## src/rtl/mastermind_solver.sv

```systemverilog
// Mastermind codebreaker: issues the lowest 4-peg code consistent with every
// scored guess so far, one (candidate, history entry) check per cycle.
module mastermind_solver #(
  parameter int unsigned MAX_GUESSES = 8
) (
  input  logic        clk,
  input  logic        resetn,
  input  logic        start,
  output logic [11:0] guess_out,
  output logic        guess_valid,
  input  logic        guess_ready,
  input  logic        fb_valid,
  input  logic [2:0]  red_in,
  input  logic [2:0]  white_in,
  output logic        busy,
  output logic        solved,
  output logic        failed,
  output logic        err,
  output logic [3:0]  guess_count
);

  localparam int unsigned CODE_W     = 12;
  localparam int unsigned PEG_W      = 3;
  localparam int unsigned HIST_DEPTH = 8;
  localparam int unsigned IDX_W      = 3;
  localparam int unsigned CNT_W      = 4;

  typedef enum logic [2:0] {
    S_IDLE,
    S_SEARCH,
    S_PRESENT,
    S_WAIT_FB,
    S_DONE
  } state_e;

  typedef struct packed {
    logic [CODE_W-1:0] guess;
    logic [PEG_W-1:0]  red;
    logic [PEG_W-1:0]  white;
  } hist_t;

  state_e            state_q, state_d;
  logic [CODE_W-1:0] cand_q, cand_d;
  logic [IDX_W-1:0]  idx_q, idx_d;
  logic [CNT_W-1:0]  hist_cnt_q, hist_cnt_d;
  hist_t             hist_q [HIST_DEPTH];
  hist_t             hist_d [HIST_DEPTH];
  logic [CODE_W-1:0] guess_out_q, guess_out_d;
  logic              guess_valid_q, guess_valid_d;
  logic              busy_q, busy_d;
  logic              solved_q, solved_d;
  logic              failed_q, failed_d;
  logic              err_q, err_d;
  logic [CNT_W-1:0]  count_q, count_d;

  logic [PEG_W-1:0]  s_red_c, s_white_c;
  logic              cand_match_c;
  logic [CNT_W-1:0]  fb_sum_c;

  // Red = same colour same slot; white = colour overlap over all slots minus red.
  function automatic logic [5:0] score(input logic [CODE_W-1:0] a, input logic [CODE_W-1:0] b);
    logic [PEG_W-1:0] red, common, ca, cb;
    red    = '0;
    common = '0;
    for (int i = 0; i < 4; i++) begin
      if (a[3*i +: 3] == b[3*i +: 3]) red = red + 3'd1;
    end
    for (int k = 0; k < 8; k++) begin
      ca = '0;
      cb = '0;
      for (int i = 0; i < 4; i++) begin
        if (a[3*i +: 3] == 3'(k)) ca = ca + 3'd1;
        if (b[3*i +: 3] == 3'(k)) cb = cb + 3'd1;
      end
      common = common + ((ca < cb) ? ca : cb);
    end
    return {red, 3'(common - red)};
  endfunction

  assign {s_red_c, s_white_c} = score(cand_q, hist_q[idx_q].guess);
  assign cand_match_c = (s_red_c == hist_q[idx_q].red) && (s_white_c == hist_q[idx_q].white);
  assign fb_sum_c     = CNT_W'(red_in) + CNT_W'(white_in);

  always_ff @(posedge clk or negedge resetn) begin
    if (!resetn) begin
      state_q       <= S_IDLE;
      cand_q        <= '0;
      idx_q         <= '0;
      hist_cnt_q    <= '0;
      hist_q        <= '{default: '0};
      guess_out_q   <= '0;
      guess_valid_q <= 1'b0;
      busy_q        <= 1'b0;
      solved_q      <= 1'b0;
      failed_q      <= 1'b0;
      err_q         <= 1'b0;
      count_q       <= '0;
    end else begin
      state_q       <= state_d;
      cand_q        <= cand_d;
      idx_q         <= idx_d;
      hist_cnt_q    <= hist_cnt_d;
      hist_q        <= hist_d;
      guess_out_q   <= guess_out_d;
      guess_valid_q <= guess_valid_d;
      busy_q        <= busy_d;
      solved_q      <= solved_d;
      failed_q      <= failed_d;
      err_q         <= err_d;
      count_q       <= count_d;
    end
  end

  always_comb begin
    state_d       = state_q;
    cand_d        = cand_q;
    idx_d         = idx_q;
    hist_cnt_d    = hist_cnt_q;
    hist_d        = hist_q;
    guess_out_d   = guess_out_q;
    guess_valid_d = guess_valid_q;
    solved_d      = solved_q;
    failed_d      = failed_q;
    err_d         = err_q;
    count_d       = count_q;

    unique case (state_q)
      S_IDLE, S_DONE: begin
        if (start) begin
          state_d    = S_SEARCH;
          cand_d     = '0;
          idx_d      = '0;
          hist_cnt_d = '0;
          count_d    = '0;
          solved_d   = 1'b0;
          failed_d   = 1'b0;
          err_d      = 1'b0;
        end
      end
      S_SEARCH: begin
        if (hist_cnt_q == '0) begin
          state_d       = S_PRESENT;
          guess_out_d   = cand_q;
          guess_valid_d = 1'b1;
        end else if (!cand_match_c) begin
          // Exhausting the code space means the feedback contradicted itself.
          if (cand_q == {CODE_W{1'b1}}) begin
            state_d  = S_DONE;
            err_d    = 1'b1;
            failed_d = 1'b1;
          end else begin
            cand_d = cand_q + 12'd1;
            idx_d  = '0;
          end
        end else if (idx_q == IDX_W'(hist_cnt_q - 4'd1)) begin
          state_d       = S_PRESENT;
          guess_out_d   = cand_q;
          guess_valid_d = 1'b1;
        end else begin
          idx_d = idx_q + 3'd1;
        end
      end
      S_PRESENT: begin
        if (guess_ready) begin
          state_d       = S_WAIT_FB;
          guess_valid_d = 1'b0;
          count_d       = count_q + 4'd1;
        end
      end
      S_WAIT_FB: begin
        if (fb_valid) begin
          if ((fb_sum_c > 4'd4) || ((red_in == 3'd4) && (white_in != 3'd0))) begin
            state_d  = S_DONE;
            err_d    = 1'b1;
            failed_d = 1'b1;
          end else if (red_in == 3'd4) begin
            state_d  = S_DONE;
            solved_d = 1'b1;
          end else begin
            hist_d[hist_cnt_q[IDX_W-1:0]] = '{guess: cand_q, red: red_in, white: white_in};
            hist_cnt_d = hist_cnt_q + 4'd1;
            if (count_q == CNT_W'(MAX_GUESSES)) begin
              state_d  = S_DONE;
              failed_d = 1'b1;
            end else if (cand_q == {CODE_W{1'b1}}) begin
              state_d  = S_DONE;
              err_d    = 1'b1;
              failed_d = 1'b1;
            end else begin
              state_d = S_SEARCH;
              cand_d  = cand_q + 12'd1;
              idx_d   = '0;
            end
          end
        end
      end
      default: state_d = S_IDLE;
    endcase

    busy_d = (state_d == S_SEARCH) || (state_d == S_PRESENT) || (state_d == S_WAIT_FB);
  end

  assign guess_out   = guess_out_q;
  assign guess_valid = guess_valid_q;
  assign busy        = busy_q;
  assign solved      = solved_q;
  assign failed      = failed_q;
  assign err         = err_q;
  assign guess_count = count_q;

endmodule

```

## config.mk

```make
export PLATFORM = ihp-sg13g2
export DESIGN_NAME = mastermind_solver
export DESIGN_NICKNAME = d
export VERILOG_FILES = /design/src/rtl/mastermind_solver.sv
export SDC_FILE = /design/constraint.sdc
export NUM_CORES = 1
export LEC_CHECK = 0
export BUFFER_PORTS_ARGS = -buffer_cell sg13g2_buf_1
export CAP_MARGIN = 20
export CORE_ASPECT_RATIO = 1.4
export CORE_MARGIN = 22
export CORE_UTILIZATION = 65
export DETAILED_ROUTE_END_ITERATION = 8
export PLACE_DENSITY = 0.83
export SYNTH_ARGS = -nofsm -noshare
export SYNTH_HDL_FRONTEND = slang
export SYNTH_SLANG_ARGS = --single-unit
```

## constraint.sdc

```tcl
create_clock -name clk -period 7.2 [get_ports clk]
set_clock_uncertainty 0.05 [all_clocks]
set_input_delay 1.44 -clock clk [delete_from_list [all_inputs] [get_ports clk]]
set_output_delay 1.44 -clock clk [all_outputs]
set_load 0.02 [all_outputs]
```

## Word level (Yosys, flattened, before mapping)

Cells that the tools add are included.

| cells by class | value |
|---|---|
| div/mod/pow operators | 0 |
| $mul | 0 |
| $lt $le $gt $ge | 12 |
| bitwise gates (word level) | 4 |
| shift-type cells | 0 |
| eq/ne operators | 87 |
| add/subtract/negate cells | 65 |
| mux-type cells | 149 |
| reduce and logical (&&, ||, !) cells | 34 |

Operators by type and width:

| cell | count |
|---|---|
| 3-bit 2-to-1 mux | 79 |
| 3-bit by 1-bit adder with 3-bit output (second input constant) | 52 |
| 144-bit bitwise mux | 1 |
| 12-bit 2-to-1 mux | 11 |
| 3-bit equality test (second input constant) | 34 |
| 3-bit by 2-bit equality test with 1-bit output (second input constant) | 20 |
| 18-bit binary-select mux with 3-bit select | 1 |
| 18-bit demux with 3-bit select | 1 |
| 18-bit 2-to-1 mux | 3 |
| 1-bit 2-to-1 mux | 39 |
| 12-bit one-hot mux with 3 select lines | 1 |
| 3-bit by 1-bit equality test with 1-bit output (second input constant) | 10 |
| 3-bit logical NOT | 9 |
| 3-bit less-than comparator | 8 |
| 3-bit adder | 7 |
| 3-bit equality test | 7 |
| 4-bit 2-to-1 mux | 5 |
| 2-bit inequality test (second input constant) | 9 |
| 4-bit one-hot mux with 2 select lines | 2 |
| 8-bit AND reduction | 2 |
| 3-bit inequality test (second input constant) | 5 |
| 12-bit by 1-bit adder with 12-bit output (second input constant) | 1 |
| 12-bit equality test (second input constant) | 1 |
| 3-bit one-hot mux with 4 select lines | 1 |
| other kinds (24) | 42 |

| word-level totals | value |
|---|---|
| memories kept | 0 |
| RAM bits | 0 |
| input port bits | 11 |
| ROM bits | 0 |
| latch bits | 0 |
| register bits after elaboration | 187 |
| output and inout port bits | 21 |
| word-level logic and storage cells | 386 |

## Depth between registers and ports, before layout

Gate-level depths: netlist of the first run.

| logic depth | value |
|---|---|
| word-level depth | 30 |
| depth in mapped cells | 25 |
| depth with buffers taken out | 19 |

## Least setup slack after synthesis of the first run

No wires, ideal clock.

| timing path | value |
|---|---|
| kind | input to register |
| from | input port red_in[0] |
| to | register hist_q[32] (netlist name) |
| arrival | 3160 ps |
| stages on the path | 12 |
| slack | 3867 ps |
| buffers on the path | 4 |
| cell sequence | buf_1 nor2_1 a21oi_1 o21ai_1 and2_1 and3_1 buf_1 nor2b_1 and3_1 buf_1 buf_1 mux2_1 |

| on the way | value |
|---|---|
| cells in the longest elaborated chain, start to end | 5 |
| elaborated cells on any way between the ends | 8 |
| those cells by class | add/sub (1); order compare (1); eq/ne (1); bitwise (2); reduce/logical (3) |

RTL lines:

| item | line | RTL |
|---|---|---|
| start: declaration | 13 | `input logic [2:0] red_in,` |
| 3-bit by 3-bit adder with 4-bit output or 3-bit equality test (tied branches) | 82, 172, 176 |  |
| 4-bit by 3-bit > comparator with 1-bit output or 1-bit logical AND (tied branches) | 172 | `if ((fb_sum_c > 4'd4) \|\| ((red_in == 3'd4) && (white_in != 3'd0))) begin` |
| 1-bit logical OR | 172 |  |
| 1-bit inverter (no source line) | - |  |
| 4-bit AND reduction (no source line) * | - |  |
| end signal: assignment | 103 | `hist_q <= hist_d;` |
| end: declaration | 46 | `hist_t hist_q [HIST_DEPTH];` |

Every way passes the cells marked *; elsewhere a longest branch is shown, timed or not.
A chain may end at the register's enable or synchronous reset.

## Final worst setup path of the first run

| timing path | value |
|---|---|
| from | register idx_q[2] |
| to | register guess_out_q[6], in the netlist guess_out[6] |

| on the way | value |
|---|---|
| cells in the longest elaborated chain, start to end | 26 |
| elaborated cells on any way between the ends | 134 |
| those cells by class | add/sub (35); order compare (8); eq/ne (35); mux (47); bitwise (1); reduce/logical (8) |

RTL lines:

| item | line | RTL |
|---|---|---|
| start: declaration | 44 | `logic [IDX_W-1:0] idx_q, idx_d;` |
| start signal: assignment | 101 | `idx_q <= idx_d;` |
| 3-bit inverter with 4-bit output (not written as such) | 80, 81 |  |
| 18-bit binary-select mux with 3-bit select | 80, 81 |  |
| 18-bit 2-to-1 mux (not written as such) (2 in series) | 81 | `assign cand_match_c = (s_red_c == hist_q[idx_q].red) && (s_white_c == hist_q[idx_q].white);` |
| 3-bit by 1-bit equality test with 1-bit output or 3-bit logical NOT (tied branches) | 73 | `if (b[3*i +: 3] == 3'(k)) cb = cb + 3'd1;` |
| 1-bit 2-to-1 mux | 73 |  |
| 3-bit by 1-bit adder with 3-bit output | 73 |  |
| 3-bit 2-to-1 mux | 73 |  |
| 3-bit by 1-bit adder with 3-bit output | 73 |  |
| [... 3 more ...] | - |  |
| 3-bit less-than comparator | 75 | `common = common + ((ca < cb) ? ca : cb);` |
| 3-bit 2-to-1 mux | 75 |  |
| 3-bit adder (7 in series) | 75 |  |
| 3-bit subtractor | 77 | `return {red, 3'(common - red)};` |
| 3-bit equality test | 81 |  |
| 1-bit logical AND | 81 |  |
| 2-bit nonzero test (no source line) | - |  |
| 3-bit AND reduction (no source line) * | - |  |
| end signal: assignment | 104 | `guess_out_q <= guess_out_d;` |
| end: declaration | 48 | `logic [CODE_W-1:0] guess_out_q, guess_out_d;` |

Every way passes the cells marked *; elsewhere a longest branch is shown, timed or not. The select of a mux whose other input is x is not followed.

==> results of run 1 <==
[path summary, 6_finish.rpt]
path / from / end / slack, ps / depth (start not counted)
min: hist_q[113] / hist_q[113] / 220 / 1
max: idx_q[2] / guess_out[6] / 2200 / 24
min reg2reg: hist_q[113] / hist_q[113] / 220 / 1
max reg2reg: idx_q[2] / guess_out[6] / 2200 / 24
max in group asynchronous: resetn / hist_q[44] / 4570 / 6
min in group asynchronous: resetn / hist_q[49] / 1330 / 1
[report_power, final]
part / internal [uW] / switching [uW]
logic: 448 / 619
clock network: 661 / 331
registers: 1520 / 39.0
total: 2630 / 988
[Yosys cell counts (21+ instances only)]
library cell	count	area share [%]
sg13g2_nor2b_1	25	1.0
sg13g2_inv_1	28	0.69
sg13g2_nand3_1	44	1.8
sg13g2_buf_1	87	2.8
sg13g2_mux2_1	147	12
sg13g2_a21oi_1	52	2.1
sg13g2_dfrbpq_1	187	41
sg13g2_nand4_1	26	1.3
sg13g2_and2_1	39	1.6
sg13g2_a22oi_1	24	1.2
sg13g2_nand3b_1	23	1.3
sg13g2_a21o_1	21	1.2
sg13g2_mux4_1	36	6.2
sg13g2_nor2_1	71	2.3
sg13g2_buf_2	24	0.98
sg13g2_nor3_1	26	1.1
sg13g2_xnor2_1	60	3.9
sg13g2_nand2_1	120	3.9
sg13g2_o21ai_1	107	4.4
[logic make-up (layout without fill, tap and decap cells)]
group	after synthesis	after routing	share of synthesized area [%]
DFF	187	187	41.2
buffers and inverters	162	232	6.62
and+or+nand+nor	453	453	18.4
muxes	185	185	18.3
xor gates and xnor gates	80	80	5.22
AOI/OAI and AO/OA	225	225	10.2
[layout make-up]
class	instances	area [um^2]	share of cell area (%)
Multi-Input combinational cell	943	11600	49.3
Clock buffer	49	1500	6.39
Sequential cell	187	9160	38.9
Inverter	30	171	0.725
Timing Repair Buffer	148	1080	4.57
Clock inverter	5	27.2	0.116
[routing by layer]
metal   wire (um)  part of all wire (%)
Metal2      24600                    52
Metal3      17800                    38
Metal4       4780                    10
Metal5         27                 0.057
[metrics by stage]
step                power [uW]  area, um^2  cells  hold slack (ps)  util [%]
finish                    3620       23500   1362              224      70.0
global route              3770       23500   1362              236      70.0
CTS                       3600       23500   1362              226      70.0
detailed placement        2610       22000   1308              219      65.5
global placement          2590       22000   1308              214      65.5
floorplan                 2410       22200   1292              204         -
[cell usage in the layout (no fill, tap or decap), types with 3 or more instances in the layout]
cell type / synthesis / routed
sg13g2_a221oi_1: 19 / 19
sg13g2_nand2_1: 120 / 120
sg13g2_nor2b_2: 3 / 3
sg13g2_dfrbpq_1: 187 / 187
sg13g2_nor2b_1: 25 / 25
sg13g2_buf_16: 3 / 16
sg13g2_and4_1: 4 / 4
sg13g2_a21o_1: 21 / 21
sg13g2_nor3_2: 7 / 7
sg13g2_and3_1: 6 / 6
sg13g2_or2_1: 13 / 13
sg13g2_or3_1: 7 / 7
sg13g2_nor4_1: 9 / 9
sg13g2_a22oi_1: 24 / 24
sg13g2_inv_1: 28 / 33
sg13g2_nand4_1: 26 / 26
sg13g2_a21oi_1: 52 / 52
sg13g2_buf_1: 87 / 147
sg13g2_nor2_1: 71 / 71
sg13g2_o21ai_1: 107 / 107
sg13g2_nor3_1: 26 / 26
sg13g2_nand2b_1: 20 / 20
sg13g2_nand3_1: 44 / 44
sg13g2_xor2_1: 20 / 20
sg13g2_buf_8: 6 / 33
sg13g2_xnor2_1: 60 / 60
sg13g2_mux4_1: 36 / 36
sg13g2_nor2_2: 4 / 4
sg13g2_nand3b_1: 23 / 23
sg13g2_or4_1: 4 / 4
sg13g2_mux2_1: 147 / 147
sg13g2_and2_1: 39 / 39
[flip-flops by register name, indices dropped and copies added, names as in the netlist]
register     flops
busy             1
cand_q          12
err              1
failed           1
guess_count      4
guess_out       12
guess_valid      1
hist_cnt_q       4
hist_q         144
idx_q            3
solved           1
state_q          3
[critical path: cells and delay by family, from the launching register on]
kind | cells | cell delay [ps]
xor+xnor | 5 | 820
flops | 1 | 280
compound gates | 6 | 970
mux | 4 | 850
buf+inv | 6 | 1520
simple gates | 3 | 400
==> impl_metrics.xml, run 1 <==
<?xml version="1.0" encoding="UTF-8"?>
<metrics>
  <group name="timing">
    <metric name="finalSetupViolations" unit="">0</metric>
    <metric name="final_period_minus_worst_setup_slack" unit="ps">5000</metric>
    <metric name="finalHoldViolCount" unit="">0</metric>
    <metric name="post-route-period-util" unit="%">69.5</metric>
    <metric name="rsz0062_at_grt" unit="">no</metric>
    <metric name="worst_slew_pin_slew" unit="ps">736</metric>
    <metric name="finalSetupTns" unit="ps">0</metric>
    <metric name="max_freq" unit="MHz">200</metric>
    <metric name="timing.max_slew.rel_slack" unit="%">70.6</metric>
    <metric name="finalMaxSlewViolations" unit="">0</metric>
    <metric name="pins_over_their_fanout_limit" unit="">1</metric>
    <metric name="post-route-worst-setup-slack" unit="ps">2200</metric>
  </group>
  <group name="cells_and_area">
    <metric name="final_net_count" unit="">1370</metric>
    <metric name="layout-drive-gt1-share" unit="%">5.29</metric>
    <metric name="antenna_cells_inserted" unit="">0</metric>
    <metric name="layout_overhead_on_the_synthesized_area" unit="%">5.88</metric>
    <metric name="layout.filler_cells" unit="">1465</metric>
  </group>
  <group name="floorplanning">
    <metric name="dieArea" unit="mm^2">0.0526</metric>
    <metric name="core_area" unit="mm^2">0.0336</metric>
    <metric name="floorplan.initialDensity" unit="%">66.1</metric>
    <metric name="dieWidth" unit="um">200</metric>
    <metric name="height_of_the_chip" unit="um">263</metric>
    <metric name="ios" unit="">32</metric>
    <metric name="nWellTaps" unit="">0</metric>
    <metric name="row_count" unit="">57</metric>
  </group>
  <group name="global_routing">
    <metric name="antenna_found_initial" unit="">0</metric>
    <metric name="number_of_global_route_vias_before_repair" unit="">10000</metric>
    <metric name="globalRoute.busiestLayer" unit="">Metal2</metric>
    <metric name="grt_use_metal4" unit="%">1.50</metric>
    <metric name="grt_use_total" unit="%">12.0</metric>
    <metric name="metal2_use_gr" unit="%">32.8</metric>
    <metric name="grt_overflow_total" unit="">0</metric>
    <metric name="largest_net_degree_at_the_start_of_global_routing" unit="">17</metric>
    <metric name="metal3_usage" unit="%">15.8</metric>
    <metric name="grt_first_pass_wirelength" unit="mm">72.5</metric>
  </group>
  <group name="routing">
    <metric name="wl_per_cell" unit="um">34.7</metric>
    <metric name="firstDrtPassIters" unit="">4</metric>
    <metric name="route.vias.total" unit="">10500</metric>
    <metric name="final_antenna_net_count" unit="">0</metric>
    <metric name="detail_route.wirelength" unit="mm">47.2</metric>
    <metric name="drt_iter0_markers" unit="">776</metric>
    <metric name="via_per_inst" unit="">7.69</metric>
    <metric name="drc" unit="">0</metric>
  </group>
  <group name="setup_path">
    <metric name="crit_chain" unit="">buf_2, buf_1, buf_1, mux4_1, mux2_1, buf_1, xnor2_1, nand3_1, or2_1, a21o_1, a221oi_1, xor2_1, xnor2_1, nand2b_1, a21oi_1, xor2_1, xnor2_1, mux2_1, a22oi_1, o21ai_1, a21oi_1, buf_1, buf_1, mux2_1</metric>
    <metric name="worstPathArrival" unit="ps">5200</metric>
    <metric name="critical_path.endpoint_type" unit="">register</metric>
    <metric name="critPathMostFrequentCell" unit="">sg13g2_buf_1</metric>
    <metric name="critPathKind" unit="">reg2reg</metric>
    <metric name="worst_path_largest_cell_delay" unit="ps">340</metric>
    <metric name="worst-endpoint-required" unit="ps">7400</metric>
    <metric name="critical-path-slowest-cell" unit="">sg13g2_buf_1</metric>
    <metric name="critical_path.max_fanout" unit="">8</metric>
    <metric name="timing.critical_path.from_type" unit="">register</metric>
  </group>
  <group name="cts">
    <metric name="clk-insertion-delay-late" unit="ps">370</metric>
    <metric name="cts-root-buf" unit="">sg13g2_buf_8</metric>
    <metric name="cts_inserted_buffers" unit="">49</metric>
    <metric name="post-cts-setup-buffer-count" unit="">0</metric>
    <metric name="clkTransAtPathRegs" unit="ps">30</metric>
    <metric name="cts-hold-fix-buffers" unit="">0</metric>
    <metric name="cts_resized" unit="">0</metric>
    <metric name="tritoncts" unit="">done</metric>
    <metric name="htree_num_levels" unit="">5</metric>
    <metric name="clock_sink_count" unit="">187</metric>
    <metric name="maximum_clock_path_buffer_count" unit="">3</metric>
  </group>
  <group name="logic_synthesis">
    <metric name="yosysWarningCount" unit="">1</metric>
    <metric name="syn-instance-count" unit="">1292</metric>
    <metric name="ys_dominant_reg_cell" unit="">sg13g2_dfrbpq_1</metric>
    <metric name="yosys_register_bits" unit="">187</metric>
    <metric name="synth_area" unit="mm^2">0.0222</metric>
    <metric name="yosysSeqAreaShare" unit="%">41.2</metric>
    <metric name="syn_avg_cell_area" unit="um^2">17.2</metric>
    <metric name="synth_cell_types" unit="">40</metric>
    <metric name="postSynthNetCount" unit="">1303</metric>
  </group>
  <group name="power_and_ir_drop">
    <metric name="static-leakage-power" unit="uW">0.783</metric>
    <metric name="pwr_density_cell" unit="mW/mm^2">154</metric>
    <metric name="ir_worst_vdd" unit="mV">1.52</metric>
  </group>
  <group name="hold_path">
    <metric name="classification_of_the_worst_slack_hold_path" unit="">reg2reg</metric>
  </group>
  <group name="run_status">
    <metric name="status" unit="">finished, violations left</metric>
    <metric name="violations" unit="">fanout limit</metric>
  </group>
  <group name="placement">
    <metric name="port_buffers" unit="">31</metric>
    <metric name="place_congestion" unit="">0.493</metric>
    <metric name="pre_cts_ws" unit="ps">2350</metric>
    <metric name="post-dp-hpwl" unit="mm">33.9</metric>
  </group>
  <group name="job">
    <metric name="maxCapViolations" unit="">0</metric>
  </group>
</metrics>
Note: power is estimated with default switching activity, not from simulation.
==> run 2, diff against run 1 <==
- CORE_UTILIZATION: 65 -> 63
- PLACE_DENSITY: 0.83 -> 0.81
- clock period: 7.2 -> 4.8 ns (I/O delays scaled with it)
==> run 2 against run 1 <==
The flow still finishes with violations (fanout limit); cell count is 1.2% higher; die area grew 2.6%; sequential power up 50%; via count rose by 1.7%; count of clock-buffer cells in the layout unchanged; global-route usage shrank 0.23 points; power is 53% higher; routed wire length rose by 3.1%; combinational power increased by 58%; register-to-register slack worse by 1900 ps; worst setup slack lost 1900 ps; flip-flop and latch count did not move; critical endpoint is now cand_q[5]; largest power group unchanged; highest routed layer unchanged.
==> impl_metrics.xml, run 2 (synthesis results as in run 1) <==
<?xml version="1.0" encoding="UTF-8"?>
<metrics>
  <group name="timing">
    <metric name="rsz0062_at_grt" unit="">no</metric>
    <metric name="worst_slew_pin_slew" unit="ps">703</metric>
    <metric name="finalMaxSlewViolations" unit="">0</metric>
    <metric name="post-route-period-util" unit="%">92.9</metric>
    <metric name="finalHoldViolCount" unit="">0</metric>
    <metric name="max_freq" unit="MHz">224</metric>
    <metric name="timing.max_slew.rel_slack" unit="%">71.9</metric>
    <metric name="hold-worst-slack" unit="ps">223</metric>
    <metric name="finalSetupTns" unit="ps">0</metric>
    <metric name="final_period_minus_worst_setup_slack" unit="ps">4460</metric>
    <metric name="pins_over_their_fanout_limit" unit="">1</metric>
    <metric name="finalSetupViolations" unit="">0</metric>
  </group>
  <group name="routing">
    <metric name="drc" unit="">0</metric>
    <metric name="drt_iter0_markers" unit="">985</metric>
    <metric name="via_per_inst" unit="">7.73</metric>
    <metric name="route.vias.total" unit="">10700</metric>
    <metric name="firstDrtPassIters" unit="">5</metric>
    <metric name="detail_route.wirelength" unit="mm">48.7</metric>
    <metric name="final_antenna_net_count" unit="">0</metric>
    <metric name="wl_per_cell" unit="um">35.3</metric>
  </group>
  <group name="floorplanning">
    <metric name="height_of_the_chip" unit="um">266</metric>
    <metric name="floorplan.initialDensity" unit="%">64.0</metric>
    <metric name="row_count" unit="">58</metric>
    <metric name="dieArea" unit="mm^2">0.0540</metric>
    <metric name="core_area" unit="mm^2">0.0347</metric>
    <metric name="nWellTaps" unit="">0</metric>
    <metric name="ios" unit="">32</metric>
    <metric name="dieWidth" unit="um">203</metric>
  </group>
  <group name="cts">
    <metric name="htree_num_levels" unit="">5</metric>
    <metric name="maximum_clock_path_buffer_count" unit="">3</metric>
    <metric name="clk-insertion-delay-late" unit="ps">370</metric>
    <metric name="cts-root-buf" unit="">sg13g2_buf_8</metric>
    <metric name="tritoncts" unit="">done</metric>
    <metric name="clkTransAtPathRegs" unit="ps">30</metric>
    <metric name="cts-hold-fix-buffers" unit="">0</metric>
    <metric name="cts_inserted_buffers" unit="">49</metric>
    <metric name="clock_sink_count" unit="">187</metric>
  </group>
  <group name="setup_path">
    <metric name="critPathKind" unit="">reg2reg</metric>
    <metric name="critical_path.endpoint_type" unit="">register</metric>
    <metric name="timing.critical_path.from_type" unit="">register</metric>
    <metric name="critical_path.max_fanout" unit="">8</metric>
    <metric name="worst-endpoint-required" unit="ps">5000</metric>
    <metric name="worstPathArrival" unit="ps">4670</metric>
  </group>
  <group name="cells_and_area">
    <metric name="regMostFlops" unit="">hist_q</metric>
    <metric name="largest_reg_flops" unit="">144</metric>
    <metric name="area_used_by_multi_input_combinational_logic" unit="mm^2">0.0116</metric>
    <metric name="postLayoutCoreUtil" unit="%">68.2</metric>
    <metric name="layout.filler_cells" unit="">1469</metric>
    <metric name="final_common_cell" unit="">sg13g2_dfrbpq_1</metric>
    <metric name="layout.cells.most_common_list" unit="">sg13g2_dfrbpq_1 (187), sg13g2_buf_1 (156), sg13g2_mux2_1 (147)</metric>
    <metric name="layout-drive-gt1-share" unit="%">5.81</metric>
    <metric name="finalNonFillerCells" unit="">1378</metric>
    <metric name="layout_overhead_on_the_synthesized_area" unit="%">6.51</metric>
    <metric name="area.sequential" unit="mm^2">0.00916</metric>
    <metric name="final_net_count" unit="">1386</metric>
    <metric name="antenna_cells_inserted" unit="">0</metric>
    <metric name="final_instance_area" unit="mm^2">0.0237</metric>
  </group>
  <group name="power_and_ir_drop">
    <metric name="power_switching" unit="uW">1560</metric>
    <metric name="intPower" unit="uW">3960</metric>
    <metric name="sw_frac_of_total" unit="%">28.3</metric>
    <metric name="static-leakage-power" unit="uW">0.862</metric>
    <metric name="ir_worst_vdd" unit="mV">11.7</metric>
    <metric name="pwr_density_cell" unit="mW/mm^2">233</metric>
    <metric name="power.combinational.fraction" unit="%">30.5</metric>
    <metric name="share_seq_of_total_power" unit="%">42.4</metric>
    <metric name="relative_contribution_of_the_clock_network_to_total_power" unit="%">27.1</metric>
  </group>
  <group name="global_routing">
    <metric name="grt_use_metal4" unit="%">1.55</metric>
    <metric name="grt_first_pass_wirelength" unit="mm">73.0</metric>
    <metric name="metal2_use_gr" unit="%">33.4</metric>
    <metric name="metal3_usage" unit="%">14.7</metric>
    <metric name="antenna_found_initial" unit="">0</metric>
    <metric name="grt_use_total" unit="%">11.8</metric>
    <metric name="largest_net_degree_at_the_start_of_global_routing" unit="">17</metric>
    <metric name="number_of_global_route_vias_before_repair" unit="">9975</metric>
    <metric name="grt_overflow_total" unit="">0</metric>
    <metric name="globalRoute.busiestLayer" unit="">Metal2</metric>
  </group>
  <group name="placement">
    <metric name="placed_area" unit="mm^2">0.0221</metric>
    <metric name="place_congestion" unit="">0.523</metric>
    <metric name="numPlacedInstances" unit="">1319</metric>
    <metric name="post-dp-hpwl" unit="mm">35.3</metric>
    <metric name="port_buffers" unit="">31</metric>
  </group>
  <group name="run_status">
    <metric name="status" unit="">finished, violations left</metric>
    <metric name="violations" unit="">fanout limit</metric>
  </group>
  <group name="hold_path">
    <metric name="classification_of_the_worst_slack_hold_path" unit="">reg2reg</metric>
  </group>
  <group name="job">
    <metric name="maxCapViolations" unit="">0</metric>
  </group>
</metrics>
run 2: cell types whose count changed in the layout (fill, tap and decap cells not counted):
cell / delta
sg13g2_nor3_2: +1
sg13g2_buf_2: +6
sg13g2_buf_1: +9
sg13g2_nor3_1: -1
sg13g2_buf_4: +1
run 2: what timing repair did:
| item | 4_1_cts | 5_1_grt |
|---|---|---|
| gates resized for setup | 0 | 1 |
| setup buffers | 0 | 5 |
| endpoints found under the setup margin | 0 | 11 |
run 2: final cells by class:
type	instances	share of cell area (%)
Clock inverter	5	0.115
Multi-Input combinational cell	943	49.0
Clock buffer	49	6.35
Inverter	30	0.720
Sequential cell	187	38.7
Timing Repair Buffer	164	5.11
run 2: final timing paths:
path | startpoint | to | slack (ps) | cells after the start
setup / recovery | idx_q[1] | cand_q[5] | 340 | 23
hold / removal | hist_q[77] | hist_q[77] | 220 | 1
setup reg to reg | idx_q[1] | cand_q[5] | 340 | 23
hold reg to reg | hist_q[77] | hist_q[77] | 220 | 1
max in group asynchronous | resetn | hist_q[6] | 2730 | 5
min in group asynchronous | resetn | hist_q[126] | 870 | 1
run 2: per-stage QoR:
stage / power, uW / worst slack, ps
CTS: 5460 / 239
detailed placement: 3950 / 356
finish: 5520 / 339
global placement: 3910 / 495
global route: 5710 / 82.6
floorplan: 3610 / 1480
run 2: power by group through the flow:
stage	clock network (uW)	logic [uW]	registers, uW
after floorplan	0	1260	2350
after global placement	0	1560	2350
after detailed placement	0	1600	2360
after CTS	1490	1630	2340
after global routing	1550	1810	2350
final	1490	1690	2340
run 2: worst max-delay path: stages, from the launching register on:
cell             delay (ps)
sg13g2_dfrbpq_1         310
sg13g2_buf_2            260
sg13g2_mux4_1           210
sg13g2_mux2_1           160
sg13g2_buf_1            220
sg13g2_nor2b_1          250
sg13g2_nand4_1          350
sg13g2_a22oi_1          150
sg13g2_or2_1            100
sg13g2_nand4_1          140
sg13g2_a21o_1           160
sg13g2_a221oi_1         140
sg13g2_or3_1            130
sg13g2_xnor2_1          130
sg13g2_xnor2_1          130
sg13g2_xnor2_1          200
sg13g2_mux2_1           210
sg13g2_a22oi_1          280
sg13g2_o21ai_1          130
sg13g2_buf_2            130
sg13g2_a21o_1           150
sg13g2_buf_1            150
sg13g2_a21oi_1          100
sg13g2_a21o_1            90
run 2: metal layers:
layer	vias up	wire length, um
Metal5	-	47
Metal4	15	5900
Metal3	700	17900
Metal2	5042	24800
Metal1	4897	-
==> run 3, diff against run 2 <==
- CORE_UTILIZATION: 63 -> 25
- PLACE_DENSITY: 0.81 -> 0.37
==> run 3 against run 2 <==
The run still ends with fanout limit unresolved; sequential share of layout area is 1.2 points lower; flip-flop and latch count stayed put; routed wire length is 15% higher; register-to-register slack better by 80 ps; clock power is 40% higher; global-route usage is 5.5 points lower; non-clock buffer count is 6 higher; core utilization is 41 points lower; critical path type unchanged; largest cell class unchanged; largest power group unchanged.
==> impl_metrics.xml, run 3 (synthesis results as in run 1) <==
<?xml version="1.0" encoding="UTF-8"?>
<metrics>
  <group name="timing">
    <metric name="finalHoldViolCount" unit="">0</metric>
    <metric name="pins_over_their_fanout_limit" unit="">1</metric>
    <metric name="timing.max_slew.rel_slack" unit="%">78.3</metric>
    <metric name="finalSetupViolations" unit="">0</metric>
    <metric name="worst_slew_pin_slew" unit="ps">543</metric>
    <metric name="finalMaxSlewViolations" unit="">0</metric>
    <metric name="post-route-period-util" unit="%">91.2</metric>
    <metric name="max_freq" unit="MHz">228</metric>
    <metric name="rsz0062_at_grt" unit="">no</metric>
    <metric name="finalSetupTns" unit="ps">0</metric>
    <metric name="final_period_minus_worst_setup_slack" unit="ps">4380</metric>
  </group>
  <group name="routing">
    <metric name="drc" unit="">0</metric>
    <metric name="wl_per_cell" unit="um">40.4</metric>
    <metric name="via_per_inst" unit="">7.14</metric>
    <metric name="routedLengthmetal2" unit="mm">32.3</metric>
    <metric name="detail_route.wirelength" unit="mm">55.9</metric>
    <metric name="firstDrtPassIters" unit="">5</metric>
    <metric name="drt_iter0_markers" unit="">510</metric>
    <metric name="highest_layer" unit="">Metal5</metric>
    <metric name="metal4_length" unit="mm">1.69</metric>
    <metric name="wl_metal3" unit="mm">21.9</metric>
    <metric name="final_antenna_net_count" unit="">0</metric>
    <metric name="route.vias.total" unit="">9881</metric>
  </group>
  <group name="placement">
    <metric name="port_buffers" unit="">31</metric>
    <metric name="post-dp-hpwl" unit="mm">43.7</metric>
    <metric name="place_congestion" unit="">0.482</metric>
    <metric name="numPlacedInstances" unit="">1327</metric>
  </group>
  <group name="cells_and_area">
    <metric name="postLayoutCoreUtil" unit="%">27.6</metric>
    <metric name="regMostFlops" unit="">hist_q</metric>
    <metric name="final_net_count" unit="">1392</metric>
    <metric name="layout.cells.most_common_list" unit="">sg13g2_dfrbpq_1 (187), sg13g2_buf_1 (160), sg13g2_mux2_1 (147)</metric>
    <metric name="layout.filler_cells" unit="">5931</metric>
    <metric name="antenna_cells_inserted" unit="">0</metric>
    <metric name="finalNonFillerCells" unit="">1384</metric>
    <metric name="layout_overhead_on_the_synthesized_area" unit="%">9.90</metric>
    <metric name="final_common_cell" unit="">sg13g2_dfrbpq_1</metric>
    <metric name="largest_reg_flops" unit="">144</metric>
    <metric name="layout-drive-gt1-share" unit="%">5.85</metric>
  </group>
  <group name="job">
    <metric name="maxCapViolations" unit="">0</metric>
  </group>
  <group name="cts">
    <metric name="clkTransAtPathRegs" unit="ps">20</metric>
    <metric name="cts-hold-fix-buffers" unit="">0</metric>
    <metric name="htree_num_levels" unit="">5</metric>
    <metric name="cts_inserted_buffers" unit="">49</metric>
    <metric name="clk-insertion-delay-late" unit="ps">310</metric>
    <metric name="clock_sink_count" unit="">187</metric>
    <metric name="maximum_clock_path_buffer_count" unit="">3</metric>
    <metric name="cts-root-buf" unit="">sg13g2_buf_16</metric>
    <metric name="tritoncts" unit="">done</metric>
  </group>
  <group name="floorplanning">
    <metric name="nWellTaps" unit="">0</metric>
    <metric name="height_of_the_chip" unit="um">397</metric>
    <metric name="ios" unit="">32</metric>
    <metric name="dieWidth" unit="um">296</metric>
    <metric name="floorplan.initialDensity" unit="%">25.1</metric>
    <metric name="core_area" unit="mm^2">0.0884</metric>
    <metric name="row_count" unit="">93</metric>
    <metric name="dieArea" unit="mm^2">0.117</metric>
  </group>
  <group name="global_routing">
    <metric name="grt_use_total" unit="%">6.26</metric>
    <metric name="number_of_global_route_vias_before_repair" unit="">10300</metric>
    <metric name="antenna_found_initial" unit="">0</metric>
    <metric name="grt_overflow_total" unit="">0</metric>
    <metric name="largest_net_degree_at_the_start_of_global_routing" unit="">17</metric>
    <metric name="grt_first_pass_wirelength" unit="mm">82.0</metric>
  </group>
  <group name="setup_path">
    <metric name="critical_path.endpoint_type" unit="">register</metric>
    <metric name="timing.critical_path.from_type" unit="">register</metric>
    <metric name="setup.reg_to_reg.worst_slack" unit="ps">420</metric>
    <metric name="critPathKind" unit="">reg2reg</metric>
    <metric name="worst-endpoint-required" unit="ps">4920</metric>
    <metric name="critical_path.max_fanout" unit="">8</metric>
    <metric name="worstPathArrival" unit="ps">4500</metric>
  </group>
  <group name="power_and_ir_drop">
    <metric name="ir_worst_vdd" unit="mV">4.23</metric>
    <metric name="static-leakage-power" unit="uW">4.13</metric>
    <metric name="pwr_density_cell" unit="mW/mm^2">249</metric>
    <metric name="power" unit="uW">6090</metric>
  </group>
  <group name="hold_path">
    <metric name="classification_of_the_worst_slack_hold_path" unit="">reg2reg</metric>
  </group>
  <group name="run_status">
    <metric name="violations" unit="">fanout limit</metric>
    <metric name="status" unit="">finished, violations left</metric>
  </group>
</metrics>
[run 3: changes by cell type in the layout (fill, tap and decap cells not counted)]
cell,change
sg13g2_buf_16,+33
sg13g2_buf_8,-33
sg13g2_buf_1,+4
sg13g2_buf_2,+3
sg13g2_buf_4,-1
sg13g2_nor3_1,+1
sg13g2_nor3_2,-1
[run 3: final cells by class]
cell class,instances,area [um^2],share of cell area (%)
Inverter,30,171,0.698
Clock buffer,49,2220,9.10
Timing Repair Buffer,170,1250,5.12
Sequential cell,187,9160,37.5
Multi-Input combinational cell,943,11600,47.5
Clock inverter,5,27.2,0.111
[run 3: power by group]
part | internal [uW] | switching, uW
registers | 2280 | 64.9
clock network | 1480 | 594
logic | 685 | 985
total | 4450 | 1640
[run 3: final timing paths]
| check | start | end | cells after the start |
|---|---|---|---|
| hold / removal | hist_q[131] | hist_q[131] | 1 |
| max in group asynchronous | resetn | hist_q[101] | 5 |
| hold reg to reg | hist_q[131] | hist_q[131] | 1 |
| setup reg to reg | idx_q[2] | idx_q[2] | 23 |
| min in group asynchronous | resetn | hist_q[9] | 1 |
| setup / recovery | idx_q[2] | idx_q[2] | 23 |
[run 3: per-stage QoR]
step | hold WS (ps) | worst slack (ps) | instance area, um^2
CTS | 222 | 259 | 24400
finish | 218 | 421 | 24400
global route | 228 | 0.531 | 24400
floorplan | 204 | 1480 | 22200
detailed placement | 216 | 280 | 22200
global placement | 214 | 297 | 22200
[run 3: what timing repair did]
action | CTS | global route
gates resized for setup | 0 | 0
endpoints found under the setup margin | 0 | 25
setup buffers | 0 | 3
endpoints found under the hold margin | 0 | 0
[run 3: layer usage]
layer   track usage (%)  vias up
Metal5                0        -
Metal4           0.0254        2
Metal3             8.79      186
Metal2             17.1     4774
Metal1                -     4919
[run 3: critical path: stages, from the launching register on]
cell	delay, ps
sg13g2_dfrbpq_1	290
sg13g2_buf_2	220
sg13g2_buf_2	180
sg13g2_mux4_1	150
sg13g2_mux2_1	280
sg13g2_buf_1	150
sg13g2_nand3b_1	320
sg13g2_o21ai_1	160
sg13g2_and2_1	120
sg13g2_o21ai_1	80
sg13g2_nor2_1	210
sg13g2_xor2_1	170
sg13g2_xnor2_1	170
sg13g2_xnor2_1	140
sg13g2_xnor2_1	210
sg13g2_xor2_1	210
sg13g2_nand2_1	80
sg13g2_mux2_1	130
sg13g2_a22oi_1	180
sg13g2_o21ai_1	170
sg13g2_buf_1	130
sg13g2_nor3_1	220
sg13g2_nand4_1	160
sg13g2_nand3_1	50
